## config.mk

```make
export PLATFORM = asap7
export DESIGN_NAME = if_stage
export DESIGN_NICKNAME = d
export VERILOG_FILES = /design/src/rtl/if_stage_pkg.sv /design/src/rtl/if_next_pc.sv /design/src/rtl/if_stage.sv
export SDC_FILE = /design/constraint.sdc
export NUM_CORES = 1
export LEC_CHECK = 0
export BUFFER_PORTS_ARGS = -buffer_cell BUFx2_ASAP7_75t_R
export CORE_MARGIN = 1.2
export CORE_UTILIZATION = 61
export CORNER = TC
export CTS_CLUSTER_SIZE = 12
export DETAILED_ROUTE_END_ITERATION = 10
export PLACE_DENSITY = 0.95
export SLEW_MARGIN = 20
export SYNTH_ARGS = -nofsm -noshare
export SYNTH_HDL_FRONTEND = slang
export SYNTH_SLANG_ARGS = --single-unit
```

## constraint.sdc

```tcl
# times in ps, capacitances in fF
create_clock -name clk -period 760 [get_ports clk]
set_input_delay 114 -clock clk [delete_from_list [all_inputs] [get_ports clk]]
set_output_delay 114 -clock clk [all_outputs]
set_load 2 [all_outputs]
```

## src/rtl/if_stage_pkg.sv

```systemverilog
// Shared constants for the fetch stage: reset PC, bubble word, instruction field
// positions, the opcode/funct values the decoder uses, and redirect-target helpers.
package if_stage_pkg;

  localparam logic [31:0] PC_RESET_DEF = 32'h0000_3000;
  localparam logic [31:0] NOP_WORD_DEF = 32'h0000_0000;

  localparam int OP_MSB     = 31;
  localparam int OP_LSB     = 26;
  localparam int FUNCT_MSB  = 5;
  localparam int FUNCT_LSB  = 0;
  localparam int IMM_MSB    = 15;
  localparam int IMM_LSB    = 0;
  localparam int TARGET_MSB = 25;
  localparam int TARGET_LSB = 0;

  localparam logic [5:0] OP_RTYPE   = 6'h00;
  localparam logic [5:0] OP_J       = 6'h02;
  localparam logic [5:0] OP_JAL     = 6'h03;
  localparam logic [5:0] OP_BEQ     = 6'h04;
  localparam logic [5:0] OP_BNE     = 6'h05;
  localparam logic [5:0] OP_ADDI    = 6'h08;
  localparam logic [5:0] FUNCT_SLL  = 6'h00;
  localparam logic [5:0] FUNCT_JR   = 6'h08;

  typedef enum logic [1:0] {
    SEL_PC4    = 2'd0,
    SEL_BRANCH = 2'd1,
    SEL_JUMP   = 2'd2,
    SEL_JR     = 2'd3
  } pc_sel_e;

  // Branch base is the delay-slot address; offset is the word-scaled immediate.
  function automatic logic [31:0] branch_target(input logic [31:0] pc4,
                                                input logic [15:0] imm);
    return pc4 + {{14{imm[15]}}, imm, 2'b00};
  endfunction

  function automatic logic [31:0] jump_target(input logic [31:0] pc4,
                                              input logic [25:0] tgt);
    return {pc4[31:28], tgt, 2'b00};
  endfunction

  // Misaligned register targets are silently word-aligned rather than trapped.
  function automatic logic [31:0] jr_align(input logic [31:0] rs_val);
    return rs_val & 32'hFFFF_FFFC;
  endfunction

endpackage

```

## src/rtl/if_next_pc.sv

```systemverilog
// Next-PC selection: qualifies the decoder's redirect request and picks the
// target with jr > jump > branch priority, falling back to pc+4.
module if_next_pc
  import if_stage_pkg::*;
(
  input  logic [31:0] pc_i,
  input  logic [31:0] id_instr_i,
  input  logic [31:0] id_pc4_i,
  input  logic        id_valid_i,
  input  logic        stall_i,
  input  logic        jump_i,
  input  logic        jr_i,
  input  logic        br_taken_i,
  input  logic [31:0] jr_target_i,
  output logic        redir_o,
  output logic [31:0] pc_plus4_o,
  output logic [31:0] next_pc_o
);

  pc_sel_e     sel;
  logic [31:0] br_tgt;
  logic [31:0] j_tgt;
  logic [31:0] jr_tgt;
  logic        unused_op_bits;

  assign unused_op_bits = ^id_instr_i[OP_MSB:OP_LSB];

  assign pc_plus4_o = pc_i + 32'd4;
  assign br_tgt     = branch_target(id_pc4_i, id_instr_i[IMM_MSB:IMM_LSB]);
  assign j_tgt      = jump_target(id_pc4_i, id_instr_i[TARGET_MSB:TARGET_LSB]);
  assign jr_tgt     = jr_align(jr_target_i);

  // A bubble in ID carries stale decode, so it must never steer the PC.
  assign redir_o = id_valid_i & ~stall_i & (jr_i | jump_i | br_taken_i);

  always_comb begin
    sel = SEL_PC4;
    if (redir_o) begin
      if (jr_i)          sel = SEL_JR;
      else if (jump_i)   sel = SEL_JUMP;
      else               sel = SEL_BRANCH;
    end
  end

  always_comb begin
    next_pc_o = pc_plus4_o;
    case (sel)
      SEL_JR:     next_pc_o = jr_tgt;
      SEL_JUMP:   next_pc_o = j_tgt;
      SEL_BRANCH: next_pc_o = br_tgt;
      default:    next_pc_o = pc_plus4_o;
    endcase
  end

endmodule

```

## src/rtl/if_stage.sv

```systemverilog
// Instruction-fetch stage: PC register, combinational imem address, and the
// IF/ID pipeline register with stall hold and redirect squash/delay-slot handling.
module if_stage
  import if_stage_pkg::*;
#(
  parameter logic [31:0] PC_RESET   = PC_RESET_DEF,
  parameter logic [31:0] NOP_WORD   = NOP_WORD_DEF,
  parameter bit          DELAY_SLOT = 1'b0
) (
  input  logic        clk,
  input  logic        rstn,
  output logic [31:0] imem_addr,
  input  logic [31:0] imem_rdata,
  input  logic        stall,
  input  logic        jump,
  input  logic        jr,
  input  logic        br_taken,
  input  logic [31:0] jr_target,
  output logic [31:0] id_instr,
  output logic [31:0] id_pc4,
  output logic        id_valid,
  output logic [5:0]  id_op,
  output logic [5:0]  id_funct
);

  logic [31:0] pc_q, pc_d;
  logic [31:0] id_instr_q, id_instr_d;
  logic [31:0] id_pc4_q, id_pc4_d;
  logic        id_valid_q, id_valid_d;

  logic        redir;
  logic [31:0] pc_plus4;
  logic [31:0] next_pc;

  if_next_pc u_next_pc (
    .pc_i        (pc_q),
    .id_instr_i  (id_instr_q),
    .id_pc4_i    (id_pc4_q),
    .id_valid_i  (id_valid_q),
    .stall_i     (stall),
    .jump_i      (jump),
    .jr_i        (jr),
    .br_taken_i  (br_taken),
    .jr_target_i (jr_target),
    .redir_o     (redir),
    .pc_plus4_o  (pc_plus4),
    .next_pc_o   (next_pc)
  );

  always_comb begin
    pc_d       = pc_q;
    id_instr_d = id_instr_q;
    id_pc4_d   = id_pc4_q;
    id_valid_d = id_valid_q;
    if (!stall) begin
      pc_d     = next_pc;
      id_pc4_d = pc_plus4;
      // Without a delay slot the word fetched behind a taken redirect is dropped.
      if (redir && !DELAY_SLOT) begin
        id_instr_d = NOP_WORD;
        id_valid_d = 1'b0;
      end else begin
        id_instr_d = imem_rdata;
        id_valid_d = 1'b1;
      end
    end
  end

  always_ff @(posedge clk) begin
    if (!rstn) begin
      pc_q       <= PC_RESET;
      id_instr_q <= NOP_WORD;
      id_pc4_q   <= 32'd0;
      id_valid_q <= 1'b0;
    end else begin
      pc_q       <= pc_d;
      id_instr_q <= id_instr_d;
      id_pc4_q   <= id_pc4_d;
      id_valid_q <= id_valid_d;
    end
  end

  assign imem_addr = pc_q;
  assign id_instr  = id_instr_q;
  assign id_pc4    = id_pc4_q;
  assign id_valid  = id_valid_q;
  assign id_op     = id_instr_q[OP_MSB:OP_LSB];
  assign id_funct  = id_instr_q[FUNCT_MSB:FUNCT_LSB];

endmodule

```

==> out/metrics.cfg, run 1 <==
[detailed_routing]
drt-initial-drc-count=312
antenna_left=0
wl_m3_um=1310
viasPerCell=8.21
drc=0
drtPass1Iterations=5
num_vias=9169
wire_per_inst_um=2.41
wl_m4_um=415
drt-m2-wl_um=832
route.final.wire_length_um=2700

[hold_path]
hold_class=reg -> reg
hold_start=imem_addr[29]
min_to=imem_addr[29]
whs_path_depth=2

[cells_and_area]
final_cell_area_sq_um=120
n_fill_cell=809
drive_gt1_share_pct=45.9
area_delta_synth_final_pct=11.8
diodes=0
regArea_sq_um=28.3
multiInputGateArea_sq_um=68.5
fin_nets=1087
mostFrequentLayoutCell=BUFx2
layout_common_cells=175 x BUFx2, 109 x INVx1, 98 x AO21x1

[cts]
cts_tree=built
cts_setup_buffers=0
max-clock-path-buffers=2
clock_latency_ps=67
cts-htree-levels=3
cts-resized-gates=0
cts_made_buffers=9
root_buffer=BUFx4
clkSinkCount=97
clkSlewWorstSetupHoldPaths_ps=28
ctsHoldBuffers=0

[worst_setup_path]
critical_path_class=reg -> reg
worst_ep_required_time_ps=815
reg2reg_from=imem_addr[2]
rr_endpoint=imem_addr[28]
critPathLaunchType=register
crit_arrival_ps=537
worst-path-max-fanout=11
worstRegToRegCells=8
rrSetupSlack_ps=278
end_kind=register

[yosys]
synth_xor_area_share_pct=11.2
synth_compound_area_share_pct=28.7
syn_area_sq_um=107
synth-simple-area-share_pct=23.2
ys_async_sr_fraction_pct=0
synth_seq_area_share_pct=26.3
avgSynthCellArea_sq_um=0.119
synthAdderAreaFrac_pct=0.679
synth_comb_area_leader=compound AO/OA/AOI/OAI gates
yosysWarningCount=1
synth_cell_types=37
syn-num-nets=974
syn_inst=903
synth_ff_type=DFFHQNx1
yosys_register_bits=97

[power]
vdd_drop_max_uv=1250
power.density_mw_per_mm2=3230
leakagePower_nw=112

[sta]
tns_ps=0
period_minus_slack_ps=482
setup_viol=0
fmaxAchievable_mhz=2070
rsz0062_at_grt=no
final_max_slew_viol_count=0
skew_ps=4.70
hold_viol=0
slew_headroom_pct=28.9
tightest_slew_ps=228
period_share_pct=63.4

[die]
die_w_um=15.7
io_pins=179
start_util_pct=62.9
num_rows=48
fp.dieArea_sq_um=246
core_area_sq_um=171
die_y_um=15.7

[grt]
grt_overflow=0
grt_max_degree=59
first_global_vias=8255
grtUsageTotal_pct=13.0
grt_pass1_wl_um=4150

[placed_design]
postPlaceCellArea_sq_um=118
dp_hpwl_um=1970
io_buffers=176
gp_congestion=0.582

[status]
status=finished, final reports clean

[flow_run]
maxCapViolCount=0

synth_stat cells, drive strengths merged, types with 22 or more instances:
cell type	n	area, sq um
OR3	22	1.92
AND3	48	4.20
XNOR2	47	7.54
AO21	98	8.57
NAND2	38	3.32
INV	111	4.88
BUF	78	5.72
XOR2	28	4.49
AND2	80	7.00
DFFHQN	97	28.3
AO221	24	3.50
OA211	37	4.32
OA21	27	2.76
state kept, by name (all words and copies together), names as in the netlist:
| name | cells |
|---|---|
| imem_addr | 32 |
| id_instr | 32 |
| id_valid | 1 |
| id_pc4 | 32 |
report_power, final:
part	switching, mW	internal (mW)	total, mW
Sequential	0.0128	0.160	0.173
Clock	0.0529	0.0593	0.112
Combinational	0.0484	0.0549	0.103
Total	0.114	0.274	0.388
layer usage:
layer	part of all wire, %	vias to the layer above	GRT usage [%]
M3	48	808	26.3
M7	0	-	0
M1	-	3383	-
M2	31	4835	27.8
M6	0.11	0	0
M4	15	141	4.73
M5	5.0	2	4.38
through the flow:
stage | hold slack (ps) | power [mW] | setup slack, ps | utilization (%) | cells
detailed placement | 76.3 | 0.281 | 257 | 69.0 | 1101
CTS | 76.1 | 0.387 | 285 | 70.4 | 1117
global placement | 73.5 | 0.280 | 262 | 69.0 | 1101
finish | 77.3 | 0.388 | 278 | 70.4 | 1117
floorplan | 70.6 | 0.259 | 361 | - | 903
global route | 77.2 | 0.397 | 271 | 70.4 | 1117
worst max path at each step:
stage                       startpoint             to  slack [ps]  depth (start not counted)
final                     imem_addr[2]  imem_addr[28]         278                          8
after CTS                 id_instr[15]  imem_addr[30]         285                          8
after detailed placement         stall  imem_addr[31]         257                          7
after floorplan           imem_addr[2]  imem_addr[15]         361                          9
after global routing      id_instr[15]  imem_addr[30]         271                          8
after global placement           stall  imem_addr[31]         262                          7
layout make-up:
| type | instances | area share [%] |
|---|---|---|
| clock buffer | 15 | 1.91 |
| clock inverter | 1 | 0.0607 |
| inverter | 111 | 4.08 |
| multi-input combinational | 617 | 57.0 |
| sequential | 97 | 23.6 |
| tap | 96 | 2.33 |
| timing repair buffer | 180 | 11.0 |
worst max-delay path, cell delays in order (launching register included):
cell      delay [ps]
DFFHQNx1          80
OR5x1             68
OR4x1             83
OR4x1             61
OR5x1             72
OA211x2           45
AOI211x1          15
OA21x2            26
AO21x1            17
cell families after synthesis:
| kind of cell | count (synthesis) |
|---|---|
| buf+inv | 189 |
| fa+ha+maj | 5 |
| compound gates | 263 |
| flops | 97 |
| xor+xnor | 75 |
| simple gates | 274 |
Power figures use the tool's default switching activity.
==> run 2: changes to the inputs <==
- CORE_UTILIZATION: 61 -> 57
- clock period: 760 -> 450 ps (I/O delays scaled with it)
==> run 2 against run 1 <==
Compared with the run above:
- non-clock buffer count increased by 12
- power increased by 61%
- core utilization decreased by 4.8 points
- via count increased by 1.1%
- sequential power increased by 67%
==> out/metrics.cfg, run 2 (same netlist as run 1, synthesis figures left out) <==
[hold_path]
hold_start=jr_target[3]
min_to=imem_addr[3]
whs_path_depth=3  ; +1
hold_class=in -> reg

[worst_setup_path]
worst-path-max-fanout=5  ; -6
crit_arrival_ps=476  ; -60 ps
worst_ep_required_time_ps=512  ; -303 ps
rrSetupSlack_ps=36  ; -242 ps
critPathLaunchType=register
critical_path_class=reg -> reg
path_common_cell=OA211x2
max_stage_delay_ps=67  ; -16 ps
cp_num_buf_inv=1  ; +1
rr_endpoint=imem_addr[26]
path_cells=INVx1 -> FAx1 -> MAJx2 -> OAI21x1 -> AO211x2 -> AOI211x1 -> OA211x2 -> XNOR2x2 -> AO21x1 -> OA211x2
path_delay_family=compound AO/OA/AOI/OAI gates
end_kind=register
reg2reg_from=id_instr[1]
cp-startpoint=id_instr[1]
slowest_stage=DFFHQNx1
worstRegToRegCells=10  ; +2

[cells_and_area]
layout_common_cells=177 x BUFx2, 109 x INVx1, 98 x AO21x1
mostFrequentLayoutCell=BUFx2
drive_gt1_share_pct=46.5  ; +0.58 points
fin_nets=1099  ; +1.1%
area_delta_synth_final_pct=12.6
finish.utilization_pct=65.6  ; -4.8 points
diodes=0  ; unchanged

[die]
die_y_um=16.1  ; +2.9%
start_util_pct=58.2  ; -4.7 points
core_area_sq_um=184  ; +8.0%
die_w_um=16.1  ; +2.9%
io_pins=179  ; unchanged
num_rows=50  ; +4.2%
fp.dieArea_sq_um=260  ; +5.9%

[power]
internal-power_uw=436  ; +59%
p_sw_uw=190  ; +67%
clkPwrFrac_pct=25.3  ; -3.6 points
power.density_mw_per_mm2=5180  ; +60%
p_sw_share_pct=30.4  ; +0.97 points
leakagePower_nw=113  ; +1.3%
vdd_drop_max_uv=1750  ; +40%
power_frac_comb_pct=28.6  ; +2.0 points
seqPwrFrac_pct=46.1  ; +1.6 points

[grt]
first_global_vias=8117  ; -1.7%
grt_pass1_wl_um=4170  ; +0.48%
grt_max_degree=62  ; +5.1%
grt_overflow=0  ; unchanged
grtUsageTotal_pct=12.2  ; -0.78 points

[cts]
cts-resized-gates=0  ; unchanged
root_buffer=BUFx4
cts_tree=built
cts-htree-levels=3  ; unchanged
clock_latency_ps=68  ; about the same
cts_made_buffers=9  ; unchanged
ctsHoldBuffers=0  ; unchanged
max-clock-path-buffers=2  ; unchanged
clkSlewWorstSetupHoldPaths_ps=27  ; about the same
cts_setup_buffers=0  ; unchanged
clkSinkCount=97  ; unchanged

[sta]
period_minus_slack_ps=414  ; -67.7 ps
whs_ps=39.0  ; -38.3 ps
rsz0062_at_grt=no
final_max_slew_viol_count=0  ; unchanged
period_share_pct=92.0  ; +29 points
hold_viol=0  ; unchanged
slew_headroom_pct=59.2  ; +30 points
layout_setup_ws_ps=35.8  ; -242 ps
skew_ps=5.80  ; +1.10 ps
tns_ps=0  ; unchanged
setup_viol=0  ; unchanged
fmaxAchievable_mhz=2410  ; +16%
tightest_slew_ps=131  ; -97.1 ps

[placed_design]
io_buffers=176  ; unchanged
dp_slack_ps=39.7  ; -217 ps
dp_hpwl_um=2050  ; +4.3%
gp_congestion=0.600  ; +3.1%

[status]
status=finished, final reports clean

[detailed_routing]
drtPass1Iterations=4  ; -1
wl_m3_um=1330  ; +1.7%
drt-initial-drc-count=311  ; -0.32%
route.final.wire_length_um=2720  ; +0.89%
drc=0  ; unchanged
viasPerCell=8.19  ; -0.24%
drt-m2-wl_um=834  ; +0.24%
num_vias=9270  ; +1.1%
antenna_left=0  ; unchanged
wire_per_inst_um=2.40  ; -0.45%
wl_m4_um=429  ; +3.4%

[flow_run]
maxCapViolCount=0  ; unchanged

## run 2: cell types whose count changed in the layout (fill, tap and decap cells not counted)
cell,delta
BUFx10,-4
BUFx2,+2
BUFx3,+8
BUFx4f,+1
BUFx6f,+4
## run 2: layout make-up
class,count,area (sq um)
inverters,111,4.90
multi-input cells,617,68.5
fillers,916,63.5
well taps,100,2.92
clock buffers,14,1.74
flip-flops and latches,97,28.3
clock inverters,1,0.0729
repair buffers,192,14.5
## run 2: layer usage
metal	up-vias	share of wire, %	GRT usage [%]
M4	140	16	3.71
M2	4840	31	26.7
M5	0	4.6	3.90
M1	3406	-	-
M3	884	49	25.0
M6	0	0	0
M7	-	0	0
## run 2: worst max-delay path by stage
stage | cells past startpoint | endpoint
3_5_place_dp | 8 | imem_addr[28]
6_report | 10 | imem_addr[26]
4_1_cts | 8 | imem_addr[28]
5_1_grt | 10 | imem_addr[26]
2_1_floorplan | 9 | imem_addr[15]
3_3_place_gp | 8 | imem_addr[28]
## run 2: power groups by stage
stage	Clock [mW]	Combinational [mW]	Sequential [mW]
2_1_floorplan	0	0.143	0.294
5_1_grt	0.165	0.187	0.290
3_3_place_gp	0	0.176	0.298
6_report	0.158	0.179	0.289
4_1_cts	0.157	0.179	0.288
3_5_place_dp	0	0.178	0.299
## run 2: through the flow
stage | cell area, sq um | power, mW | std cells
3_5_place_dp | 119 | 0.477 | 1117
2_1_floorplan | 107 | 0.438 | 903
4_1_cts | 121 | 0.624 | 1132
3_3_place_gp | 119 | 0.474 | 1117
5_1_grt | 121 | 0.641 | 1132
6_report | 121 | 0.626 | 1132
## run 2: tightest hold or removal path: cells and delay by family
kind / cells / cell delay, ps
and+or+nand+nor: 1 / 16
AOI/OAI and AO/OA: 1 / 22
buffers and inverters: 1 / 15
==> run 3: changes to the inputs <==
- ABC_AREA: default -> 1
- CTS_CLUSTER_DIAMETER: default -> 5
- PLACE_DENSITY: 0.95 -> 0.94
==> run 3 against run 2 <==
Compared with the run above:
- non-clock buffer count is 5 lower
- largest cell class unchanged
- wire length is 4.7% higher
- largest power group unchanged
- clock-buffer cell count is 3 lower
==> out/metrics.cfg, run 3 <==
[status]
status=finished, final reports clean

[die]
die_w_um=16.7  ; +3.5%
core_area_sq_um=199  ; +8.1%
io_pins=179  ; unchanged
die_y_um=16.7  ; +3.5%
fp.dieArea_sq_um=279  ; +7.2%
num_rows=52  ; +4.0%
start_util_pct=58.4  ; +0.19 points

[hold_path]
hold_class=in -> reg

[cells_and_area]
multiInputGateArea_sq_um=76.0  ; +11%
fin_nets=1222  ; +11%
finish.utilization_pct=65.6  ; about the same
n_fill_cell=978  ; +6.8%
layout_common_cells=176 x BUFx2, 167 x INVx1, 97 x DFFHQNx1
regArea_sq_um=28.3  ; about the same
drive_gt1_share_pct=36.7  ; -9.8 points
final_cell_area_sq_um=131  ; +8.1%
mostFrequentLayoutCell=BUFx2
area_delta_synth_final_pct=12.3
diodes=0  ; unchanged

[yosys]
yosysWarningCount=1  ; unchanged
synth_xor_area_share_pct=8.95  ; -2.2 points
syn_inst=1015  ; +12%
avgSynthCellArea_sq_um=0.115  ; -3.5%
syn-num-nets=1086  ; +11%
synth-simple-area-share_pct=21.8  ; -1.4 points
synth.area.top_cells=DFFHQNx1 24%, AOI21x1 8.1%, OAI21x1 7.2%, XOR2x2 6.5%, INVx1 6.3%
synth_common_cells=168 x INVx1, 97 x DFFHQNx1, 83 x NOR2x1
synthAdderAreaFrac_pct=0.288  ; -0.39 points
syn_area_sq_um=116  ; +8.5%
ys_async_sr_fraction_pct=0  ; unchanged
yosysTopAreaCell=DFFHQNx1
synth_ff_type=DFFHQNx1
synth_cell_types=37  ; unchanged
synth_compound_area_share_pct=34.2  ; +5.5 points
yosys_register_bits=97  ; unchanged
synth_seq_area_share_pct=24.3  ; -2.1 points
synth_top_area_share_pct=24.3  ; -2.1 points
synth_comb_area_leader=compound AO/OA/AOI/OAI gates
synthMostInstantiatedCell=INVx1

[detailed_routing]
route.final.wire_length_um=2850  ; +4.7%
viasPerCell=7.50  ; -8.5%
drc=0  ; unchanged
drt-initial-drc-count=275  ; -12%
wire_per_inst_um=2.26  ; -5.9%
num_vias=9438  ; +1.8%
antenna_left=0  ; unchanged
drtPass1Iterations=4  ; unchanged

[sta]
rsz0062_at_grt=no
tightest_slew_ps=164  ; +33.3 ps
whs_ps=22.1  ; -16.9 ps
skew_ps=5.22  ; -0.577 ps
hold_viol=0  ; unchanged
period_share_pct=83.8  ; -8.2 points
final_max_slew_viol_count=0  ; unchanged
setup_viol=0  ; unchanged
period_minus_slack_ps=377  ; -36.9 ps
fmaxAchievable_mhz=2650  ; +9.8%
slew_headroom_pct=48.8  ; -10 points
tns_ps=0  ; unchanged

[placed_design]
io_buffers=176  ; unchanged
dp_hpwl_um=2300  ; +12%
gp_congestion=0.628  ; +4.6%
postPlaceCellArea_sq_um=129  ; +8.1%

[grt]
first_global_vias=8647  ; +6.5%
grt_overflow=0  ; unchanged
grtUsageTotal_pct=12.1  ; -0.070 points
grt_pass1_wl_um=4370  ; +4.8%
grt_max_degree=88  ; +42%

[worst_setup_path]
end_kind=register
worst-path-max-fanout=9  ; +4
path_delay_family=simple AND/OR/NAND/NOR gates
critical_path_class=reg -> reg
slowest_stage=DFFHQNx1
cp_num_buf_inv=0  ; -1
critPathLaunchType=register
worst_ep_required_time_ps=504  ; -8 ps
path_cells=NOR2x2 -> AND3x1 -> NAND3x2 -> NOR2x2 -> NAND2x1 -> NOR2x1 -> NAND2x1 -> AND3x1 -> AO21x1 -> AND2x2
max_stage_delay_ps=76  ; +9 ps
crit_arrival_ps=431  ; -45 ps

[flow_run]
maxCapViolCount=0  ; unchanged

[power]
leakagePower_nw=115  ; +1.5%
power.density_mw_per_mm2=4930  ; -4.7%
vdd_drop_max_uv=1920  ; +9.7%

[cts]
cts_tree=built
cts_made_buffers=9  ; unchanged
clkSinkCount=97  ; unchanged
ctsHoldBuffers=0  ; unchanged
clkSlewWorstSetupHoldPaths_ps=29  ; +2 ps
cts-resized-gates=0  ; unchanged
cts-htree-levels=3  ; unchanged
clock_latency_ps=68  ; about the same
cts_setup_buffers=0  ; unchanged
root_buffer=BUFx4
max-clock-path-buffers=2  ; unchanged

run 3: where the power goes:
| part | total [mW] | switching [mW] | internal (mW) | leakage [nW] |
|---|---|---|---|---|
| Combinational | 0.193 | 0.105 | 0.0877 | 90.7 |
| Sequential | 0.288 | 0.0169 | 0.271 | 21.7 |
| Clock | 0.164 | 0.0910 | 0.0729 | 2.58 |
| Total | 0.645 | 0.213 | 0.432 | 115 |
run 3: worst paths after layout:
path	startpoint	endpoint	slack, ps	depth (start not counted)
max	imem_addr[2]	id_pc4[21]	73	10
min	jr_target[17]	imem_addr[17]	22	3
max reg2reg	imem_addr[2]	id_pc4[21]	73	10
min reg2reg	id_pc4[1]	imem_addr[1]	66	2
run 3: per-stage QoR:
step | worst slack [ps] | power [mW] | instances
6_report | 72.7 | 0.645 | 1259
5_1_grt | 61.3 | 0.661 | 1259
4_1_cts | 78.8 | 0.643 | 1259
3_5_place_dp | 59.1 | 0.490 | 1244
3_3_place_gp | 59.3 | 0.487 | 1244
2_1_floorplan | 127 | 0.448 | 1015
run 3: tightest hold or removal path: cells and delay by family:
family,cells,cell delay (ps)
AOI/OAI and AO/OA,2,23
buffers and inverters,1,16
run 3: final cells by class:
class | count | share of cell area (%)
clock buffers | 11 | 1.19
inverters | 169 | 5.69
flip-flops and latches | 97 | 21.6
multi-input cells | 687 | 58.1
repair buffers | 187 | 10.8
well taps | 104 | 2.32
clock inverters | 4 | 0.301
run 3: cells by family (layout without fill, tap and decap cells):
logic type               count (synthesis)  in the layout
XOR/XNOR                                65             65
adder cells (fa/ha/maj)                  2              2
flip-flops                              97             97
AO/OA/AOI/OAI                          344            344
buffers and inverters                  231            371
AND/OR/NAND/NOR                        276            276
run 3: routing by layer:
metal  track usage [%]  vias up  wire length [um]
M5                3.19        0               111
M7                   0        -                 0
M2                26.8     4915               928
M6                   0        0                 0
M4                3.10      142               377
M1                   -     3582                 -
M3                25.6      799              1430
